[config.mk]
export PLATFORM = asap7
export DESIGN_NAME = alu_issue_stage
export DESIGN_NICKNAME = d
export VERILOG_FILES = /design/src/rtl/alu_issue_stage.sv
export SDC_FILE = /design/constraint.sdc
export NUM_CORES = 1
export LEC_CHECK = 0
export BUFFER_PORTS_ARGS = -buffer_cell BUFx4_ASAP7_75t_R
export CAP_MARGIN = 20
export CORE_ASPECT_RATIO = 1.4
export CORE_MARGIN = 1
export CORE_UTILIZATION = 50
export CORNER = BC
export CTS_BUF_LIST = BUFx16f_ASAP7_75t_R
export DETAILED_ROUTE_END_ITERATION = 10
export PLACE_DENSITY_LB_ADDON = 0.12
export SKIP_LAST_GASP = 1
export SYNTH_ARGS = -nofsm -noshare
export SYNTH_HDL_FRONTEND = slang
export SYNTH_SLANG_ARGS = --single-unit
[constraint.sdc]
# times in ps, capacitances in fF
create_clock -name clk -period 343 [get_ports clk]
set_clock_uncertainty 15 [all_clocks]
set_input_delay 34.3 -clock clk [delete_from_list [all_inputs] [get_ports clk]]
set_output_delay 34.3 -clock clk [all_outputs]
set_load 5 [all_outputs]
[src/rtl/alu_issue_stage.sv]
// ============================================================================
// Module   : alu_issue_stage
// Brief    : MIPS ALU issue stage. Decodes, drives the ALU from registers and
//            captures the result in a valid/ready output register.
//            Optional statistics counters: define ALU_ISSUE_STATS_EN.
// Revision : 1.0
// ============================================================================
`default_nettype none

module alu_issue_stage #(
    parameter logic [3:0] ILLEGAL_OP = 4'b1111,
    parameter int         CNT_W      = 16
) (
    input  logic             clk,
    input  logic             rst,
    input  logic             in_valid,
    output logic             in_ready,
    input  logic [31:0]      instr,
    input  logic [31:0]      rs_val,
    input  logic [31:0]      rt_val,
    output logic [31:0]      alu_a,
    output logic [31:0]      alu_b,
    output logic [4:0]       alu_shamt,
    output logic [3:0]       alu_control,
    input  logic [31:0]      alu_result,
    input  logic             alu_zero,
    output logic             out_valid,
    input  logic             out_ready,
    output logic [31:0]      out_result,
    output logic             out_zero,
    output logic [4:0]       out_rd,
`ifdef ALU_ISSUE_STATS_EN
    output logic [CNT_W-1:0] stat_issued,
    output logic [CNT_W-1:0] stat_illegal,
`endif
    output logic             out_illegal
);

    localparam logic [3:0] C_AND = 4'b0000;
    localparam logic [3:0] C_OR  = 4'b0001;
    localparam logic [3:0] C_ADD = 4'b0010;
    localparam logic [3:0] C_SUB = 4'b0011;
    localparam logic [3:0] C_XOR = 4'b0100;
    localparam logic [3:0] C_NOT = 4'b0101;
    localparam logic [3:0] C_SLL = 4'b0110;
    localparam logic [3:0] C_SRL = 4'b0111;
    localparam logic [3:0] C_SRA = 4'b1000;
    localparam logic [3:0] C_SLT = 4'b1001;
    localparam logic [3:0] C_SEQ = 4'b1010;

    logic [5:0]  w_op;
    logic [5:0]  w_funct;
    logic [31:0] w_simm;
    logic [31:0] w_zimm;
    logic [3:0]  w_ctrl;
    logic [31:0] w_a;
    logic [31:0] w_b;
    logic [4:0]  w_shamt;
    logic [4:0]  w_rd;
    logic        w_illegal;
    logic        w_adv2;
    logic        w_accept;
    logic        w_unused_rs_field;

    logic        r_s1_valid;
    logic [4:0]  r_s1_rd;
    logic        r_s1_illegal;

    assign w_op    = instr[31:26];
    assign w_funct = instr[5:0];
    assign w_simm  = {{16{instr[15]}}, instr[15:0]};
    assign w_zimm  = {16'h0000, instr[15:0]};
    // Operand values arrive already read from the register file.
    assign w_unused_rs_field = ^instr[25:21];

    always_comb begin
        w_ctrl    = ILLEGAL_OP;
        w_a       = '0;
        w_b       = '0;
        w_shamt   = '0;
        w_rd      = '0;
        w_illegal = 1'b1;
        case (w_op)
            6'h00: begin
                w_illegal = 1'b0;
                w_a       = rs_val;
                w_b       = rt_val;
                w_rd      = instr[15:11];
                case (w_funct)
                    6'h24: w_ctrl = C_AND;
                    6'h25: w_ctrl = C_OR;
                    6'h20: w_ctrl = C_ADD;
                    6'h22: w_ctrl = C_SUB;
                    6'h26: w_ctrl = C_XOR;
                    6'h27, 6'h28: w_ctrl = (w_funct == 6'h28) ? C_NOT : ILLEGAL_OP;
                    6'h2A: w_ctrl = C_SLT;
                    6'h29: w_ctrl = C_SEQ;
                    6'h00, 6'h02, 6'h03: begin
                        w_ctrl  = (w_funct == 6'h00) ? C_SLL :
                                  (w_funct == 6'h02) ? C_SRL : C_SRA;
                        w_a     = rt_val;
                        w_shamt = instr[10:6];
                    end
                    default: w_ctrl = ILLEGAL_OP;
                endcase
                if (w_ctrl == ILLEGAL_OP) begin
                    w_illegal = 1'b1;
                    w_a       = '0;
                    w_b       = '0;
                    w_shamt   = '0;
                    w_rd      = '0;
                end
            end
            6'h08, 6'h0A, 6'h0C, 6'h0D, 6'h0E: begin
                w_illegal = 1'b0;
                w_a       = rs_val;
                w_rd      = instr[20:16];
                case (w_op)
                    6'h08:   begin w_ctrl = C_ADD; w_b = w_simm; end
                    6'h0A:   begin w_ctrl = C_SLT; w_b = w_simm; end
                    6'h0C:   begin w_ctrl = C_AND; w_b = w_zimm; end
                    6'h0D:   begin w_ctrl = C_OR;  w_b = w_zimm; end
                    default: begin w_ctrl = C_XOR; w_b = w_zimm; end
                endcase
            end
            6'h04: begin
                w_illegal = 1'b0;
                w_ctrl    = C_SUB;
                w_a       = rs_val;
                w_b       = rt_val;
            end
            default: ;
        endcase
    end

    assign w_adv2   = r_s1_valid & (~out_valid | out_ready);
    assign in_ready = ~r_s1_valid | w_adv2;
    assign w_accept = in_valid & in_ready;

    always_ff @(posedge clk) begin
        if (rst) begin
            r_s1_valid   <= 1'b0;
            alu_a        <= '0;
            alu_b        <= '0;
            alu_shamt    <= '0;
            alu_control  <= ILLEGAL_OP;
            r_s1_rd      <= '0;
            r_s1_illegal <= 1'b0;
        end else if (w_accept) begin
            r_s1_valid   <= 1'b1;
            alu_a        <= w_a;
            alu_b        <= w_b;
            alu_shamt    <= w_shamt;
            alu_control  <= w_ctrl;
            r_s1_rd      <= w_rd;
            r_s1_illegal <= w_illegal;
        end else if (w_adv2) begin
            r_s1_valid   <= 1'b0;
        end
    end

    always_ff @(posedge clk) begin
        if (rst) begin
            out_valid   <= 1'b0;
            out_result  <= '0;
            out_zero    <= 1'b0;
            out_rd      <= '0;
            out_illegal <= 1'b0;
        end else if (w_adv2) begin
            out_valid   <= 1'b1;
            out_result  <= alu_result;
            out_zero    <= alu_zero;
            out_rd      <= r_s1_rd;
            out_illegal <= r_s1_illegal;
        end else if (out_ready) begin
            out_valid   <= 1'b0;
        end
    end

`ifdef ALU_ISSUE_STATS_EN
    always_ff @(posedge clk) begin
        if (rst) begin
            stat_issued  <= '0;
            stat_illegal <= '0;
        end else if (out_valid && out_ready) begin
            stat_issued <= stat_issued + 1'b1;
            if (out_illegal) begin
                stat_illegal <= stat_illegal + 1'b1;
            end
        end
    end
`endif

endmodule

`default_nettype wire

==> metrics.txt, run 1 <==
distinct cell type count after synthesis=33; M4 wire length=roughly 270 um; die height=approximately 18 um; min-delay src=rt_val[15]; Setup WS pre-CTS=approximately 90 ps; share of cells above drive strength 1=approximately 60%; Overall Global Routing Usage=approximately an eighth; leading area contributor after synthesis=DFFHQNx1; final worst path period share=73.78%; insertion delay to the later sink of the worst-skew pair=about 50 ps; wire length per cell=2.241 um; Final GP Congestion=between 0.5 and 0.6; drt initial violations=about 170; max-cap viol count=0; clock root cell=BUFx16f; Starting Density=50.64%; IO Count=247; CTS tree=built; Detailed Routing Iterations Pass 1=4; Vias=around 8k; kind of critical path=flip-flop to flip-flop; Post-synth top flop=DFFHQNx1; Antenna Cells=0; synthesis warning total=1; vias in the first global route=7812; post-synthesis sequential area ratio=about two fifths; max layer used=M5; Post-synth ARST share=0%; PortBufs=241; Remaining DRCs=0; Hold Violations, Final=0; outcome=complete, no violations; area added between synthesis and finish=35.49%; worst rel slew slack=between 40% and 50%; M3 WL=approximately 1300 um; reg2reg start=out_valid$_SDFFE_PP0P_; PnR worst setup slack=between 80 and 90 ps; final worst path period need=between 200 and 300 ps; worst-margin pin slew=around 170 ps; flops & latches, synth=120; DR vias/cell=approximately 7.1; CTS Buffer Depth=2; clk slew on worst S/H paths=roughly 9 ps; critical path required time=approximately 360 ps; Antenna Nets Post-Route=0; critical path peak fanout=32; Slew Viols, Final=0; Post-synth top cells=INVx1 (123), DFFHQNx1 (120), OA211x2 (97); CTS H-Tree Depth=4; RSZ-0062 raised after global routing=no; Die W=13.46 um; r2r worst-path depth=5; core area=181.5 sq um; CP startpoint kind=flip-flop; Fin Setup TNS=0 ps; WP data arrival=approximately 270 ps; Yosys top cell area share=between 30% and 40%; Max Clk Rate=about 4000 MHz; Post-DP HPWL=between 1500 and 2000 um; syn_nets=around 900; Leak=86.68 nW; crit end category=flip-flop; Die ar.=242.8 sq um; largest net degree at the start of global routing=83; Mapped Cells=757; # nets final=between 1k and 1.5k; Synth area leaders=DFFHQNx1 (38%), OA211x2 (12%), OA21x2 (10%); Hold Buf Count CTS=29; Clock Sinks=120; Hold Crit Class=primary input to flip-flop; P per Cell Area=13610 mW/mm^2; Fillers=around 1000; Post-CTS Resized=0; FP Rows=59; Cell Area, Synth=91.91 sq um; global-route wire length before repair=about 3900 um; CTS Buf Count=17; WL M2=about 840 um; Worst Hold Endpoint=alu_b[15]$_SDFFE_PP0P_; R2R setup slack=approximately 90 ps; grt ovf=0; top-count cell post-synth=INVx1; WHS Path Cells=2; Final setup viols=0; maximum VDD drop=0.005878 V; postcts setup bufs=0; final wirelength=roughly 2500 um; RR Endpoint=alu_b[26]$_SDFFE_PP0P_; syn avg cell area=between 0.1 and 0.15 sq um
## cell usage in the layout (no fill, tap or decap), types with 2 or more instances in the layout
master / synthesis / routed
NAND2x1: 15 / 15
OR5x1: 5 / 5
NOR2x1: 11 / 11
INVx3: 0 / 3
OAI21x1: 3 / 3
DFFHQNx1: 120 / 120
AO22x1: 5 / 5
INVx5: 0 / 3
OA21x2: 90 / 90
INVx2: 1 / 8
OA211x2: 97 / 97
BUFx2: 49 / 29
OR4x1: 6 / 6
AND3x1: 6 / 6
INVx1: 123 / 123
BUFx4: 0 / 241
AND5x1: 2 / 2
AO21x1: 53 / 53
AOI21x1: 4 / 4
AO222x2: 16 / 16
BUFx16f: 0 / 19
OR2x2: 4 / 4
AO32x1: 5 / 5
AND2x2: 74 / 74
OR3x1: 40 / 40
BUFx3: 12 / 9
## how the worst max path moves through the flow
| stage | cells past startpoint | endpoint | from | slack (ps) |
|---|---|---|---|---|
| CTS | 5 | alu_b[24]$_SDFFE_PP0P_ | out_valid$_SDFFE_PP0P_ | 96 |
| global route | 5 | alu_b[26]$_SDFFE_PP0P_ | out_valid$_SDFFE_PP0P_ | 87 |
| detailed placement | 6 | alu_b[30]$_SDFFE_PP0P_ | out_ready | 90 |
| finish | 5 | alu_b[26]$_SDFFE_PP0P_ | out_valid$_SDFFE_PP0P_ | 90 |
| floorplan | 7 | alu_b[28]$_SDFFE_PP0P_ | r_s1_valid$_SDFFE_PP0P_ | 139 |
| global placement | 6 | alu_b[31]$_SDFFE_PP0P_ | out_ready | 91 |
## metrics by stage
step           std cells  utilization [%]  cell area, sq um  total power, W  hold slack (ps)
2_1_floorplan        757                -             91.91       0.0007918            25.97
5_1_grt             1120            68.61             124.5        0.001727           0.2186
4_1_cts             1120            68.61             124.5        0.001698          0.04239
3_5_place_dp        1059            63.58             115.4       0.0009056            32.97
3_3_place_gp        1059            63.58             115.4       0.0009027            33.34
6_report            1120            68.61             124.5        0.001695            1.481
## per-layer routing
| metal | vias to the layer above | track usage [%] |
|---|---|---|
| M1 | 3082 | - |
| M2 | 4209 | 24.92 |
| M3 | 550 | 26.93 |
| M5 | 0 | 4.225 |
| M7 | - | 0 |
| M4 | 131 | 5.533 |
| M6 | 0 | 0 |
## flip-flops by register name, indices dropped and copies added, names as in the netlist
signal and count:
out_result 32, out_valid 1, alu_b 32, alu_shamt 5, alu_control 4, r_s1_valid 1
out_rd 5, r_s1_rd 5, r_s1_illegal 1, out_illegal 1, alu_a 32, out_zero 1
## area by class of cell
class / instances / area, sq um / share of cell area, %
clock inverter: 13 / 0.9185 / 0.7376
clock buffer: 19 / 6.094 / 4.894
timing repair buffer: 280 / 27.64 / 22.20
multi-input combinational: 446 / 45.99 / 36.93
sequential: 120 / 34.99 / 28.10
tap: 118 / 3.441 / 2.763
inverter: 124 / 5.453 / 4.379
## report_power, final
part	internal [W]	leakage, nW	switching (W)	total (W)
Clock	0.000520	6.80	0.000276	0.000796
Sequential	0.000566	19.4	0.00000906	0.000575
Combinational	0.000171	60.5	0.000153	0.000324
Total	0.00126	86.7	0.000438	0.00170
## critical path: stages (launching register included)
cell,delay [ps]
DFFHQNx1,42
OR3x1,30
NAND2x2,35
OR2x2,54
OA211x2,31
OA21x2,16
## cells by family (layout without fill, tap and decap cells)
| logic type | after synthesis | count (layout) | synth area share [%] |
|---|---|---|---|
| flip-flops | 120 | 120 | 38.07 |
| buffers and inverters | 191 | 436 | 11.90 |
| adder cells (fa/ha/maj) | 1 | 1 | 0.1428 |
| AND/OR/NAND/NOR | 167 | 167 | 16.48 |
| AO/OA/AOI/OAI | 278 | 278 | 33.41 |
Note: power is estimated with default switching activity, not from simulation.
==> run 2, diff against run 1 <==
==> constraint.sdc (replaced) <==
# times in ps, capacitances in fF
create_clock -name clk -period 240 [get_ports clk]
set_clock_uncertainty 15 [all_clocks]
set_input_delay 24 -clock clk [delete_from_list [all_inputs] [get_ports clk]]
set_output_delay 24 -clock clk [all_outputs]
set_load 5 [all_outputs]
==> metrics.txt, run 2 (same netlist as run 1, synthesis figures left out) <==
Layout Cells excl Fill=about 1.2k; Hold Crit Class=primary input to flip-flop; Cell Area, Placed=116.5 sq um; Max Clk Rate=about 4300 MHz; Overall Global Routing Usage=roughly 13%; crit path cell chain=OR3x1, BUFx3, BUFx4; Starting Density=approximately half; FP Rows=59; clk slew on worst S/H paths=~8.9 ps; Switching Fraction=between 20% and 30%; Vias=between 8k and 9k; die height=between 15 and 20 um; post-route cell area=about 130 sq um; Final GP Congestion=between 0.5 and 0.6; Hold Violations, Final=0; Clock Sinks=120; grt ovf=0; worst-margin pin slew=85.56 ps; Slew Viols, Final=0; drt initial violations=roughly 130; max-cap viol count=0; Post-DP HPWL=1828 um; global-route wire length before repair=3905 um; crit-path max cell delay=between 40 and 50 ps; routing usage on M2=24.10%; wire length per cell=2.113 um; Flop pwr share=33.7%; most frequent cells in the layout=BUFx4 (241), INVx1 (123), DFFHQNx1 (120), BUFx2 (98), OA211x2 (97); P_sw=roughly 0.00063 W; CTS tree=built; M3 usage=a little over a quarter; critical path peak fanout=17; most common cell after layout, fill and taps aside=BUFx4; core area=approximately 180 sq um; share of cells above drive strength 1=62.90%; CTS Buf Count=17; Cell Int Power=about 0.0018 W; GR peak layer=M3; placed cell count=1069; DR vias/cell=around 7; # nets final=between 1k and 1.5k; area added between synthesis and finish=42.15%; Detailed Routing Iterations Pass 1=4; Final Power=0.002443 W; slowest stage cell, crit path=DFFHQNx1; Fillers=roughly 900; clock share of power=between 40% and 50%; CTS Buffer Depth=2; final worst path period share=a little over nine tenths; CTS H-Tree Depth=4; Combinational Power Share=20.0%; critical path required time=about 200 ps; Die W=13.46 um; Leak=roughly 90 nW; clock root cell=BUFx16f; insertion delay to the later sink of the worst-skew pair=44 ps; WP data arrival=193 ps; outcome=complete, no violations; maximum VDD drop=roughly 0.0087 V; final wirelength=about 2500 um; Final setup viols=0; Fin Setup TNS=0 ps; CP startpoint kind=flip-flop; Largest regs=alu_a: 32 flops, alu_b: 32 flops, out_result: 32 flops; IO Count=247; PortBufs=around 240; worst rel slew slack=about three quarters; largest net degree at the start of global routing=between 40 and 50; kind of critical path=flip-flop to primary output; Antenna Cells=0; P per Cell Area=roughly 19000 mW/mm^2; RSZ-0062 raised after global routing=no; Die ar.=approximately 240 sq um; Antenna Nets Post-Route=0; vias in the first global route=slightly above 8k; Remaining DRCs=0; GR Layer Usage M4=slightly below 6%; final worst path period need=232.5 ps; crit end category=primary output
==> run 2: path summary, 6_finish.rpt <==
path | startpoint | end | slack [ps] | cells past startpoint
min | rt_val[9] | alu_b[9]$_SDFFE_PP0P_ | 2 | 3
min reg2reg | out_result[9]$_SDFFE_PP0P_ | out_result[9]$_SDFFE_PP0P_ | 36 | 2
max reg2reg | out_valid$_SDFFE_PP0P_ | alu_b[31]$_SDFFE_PP0P_ | 14 | 5
max | out_valid$_SDFFE_PP0P_ | in_ready | 8 | 3
==> run 2: power by group through the flow <==
stage | clock network [W] | logic, W | registers (W)
after floorplan | 0 | 0.000293 | 0.000838
after global placement | 0 | 0.000453 | 0.000840
after detailed placement | 0 | 0.000457 | 0.000840
after CTS | 0.00114 | 0.000484 | 0.000823
after global routing | 0.00116 | 0.000506 | 0.000822
final | 0.00113 | 0.000489 | 0.000822
==> run 2: layout make-up <==
class	instances	area (sq um)	share of cell area [%]
clock inverters	13	0.9040	0.6919
multi-input cells	446	46.04	35.24
flip-flops and latches	120	34.99	26.78
well taps	118	3.441	2.634
clock buffers	19	6.094	4.665
inverters	124	5.453	4.174
repair buffers	359	33.72	25.81
==> run 2: repair_timing <==
| action | in CTS | in global routing |
|---|---|---|
| hold buffers | 85 | 13 |
| endpoints found under the hold margin | 58 | 13 |
| endpoints found under the setup margin | 0 | 16 |
| setup buffers | 0 | 0 |
| resized for setup | 0 | 1 |
==> run 2: layer usage <==
metal | routed length (um) | part of all wire, % | vias to the layer above
M1 | - | - | 3240
M2 | 810 | 32 | 4313
M3 | 1282 | 51 | 638
M4 | 310 | 12 | 147
M5 | 130 | 5.1 | 2
M6 | 0 | 0 | 0
M7 | 0 | 0 | -
==> run 2: through the flow <==
| step | setup WS [ps] | utilization, % | hold slack [ps] |
|---|---|---|---|
| 2_1_floorplan | 36.28 | - | 15.67 |
| 3_3_place_gp | 16.89 | 64.16 | 27.83 |
| 3_5_place_dp | 14.55 | 64.16 | 28.06 |
| 4_1_cts | 8.431 | 71.43 | 0.03086 |
| 5_1_grt | 1.025 | 71.98 | 1.564 |
| 6_report | 7.523 | 71.98 | 2.034 |
==> run 2: worst max-delay path, delay by kind of cell, from the launching register on <==
family | cells | cell delay (ps)
buffers and inverters | 2 | 61
and+or+nand+nor | 1 | 40
DFF | 1 | 42
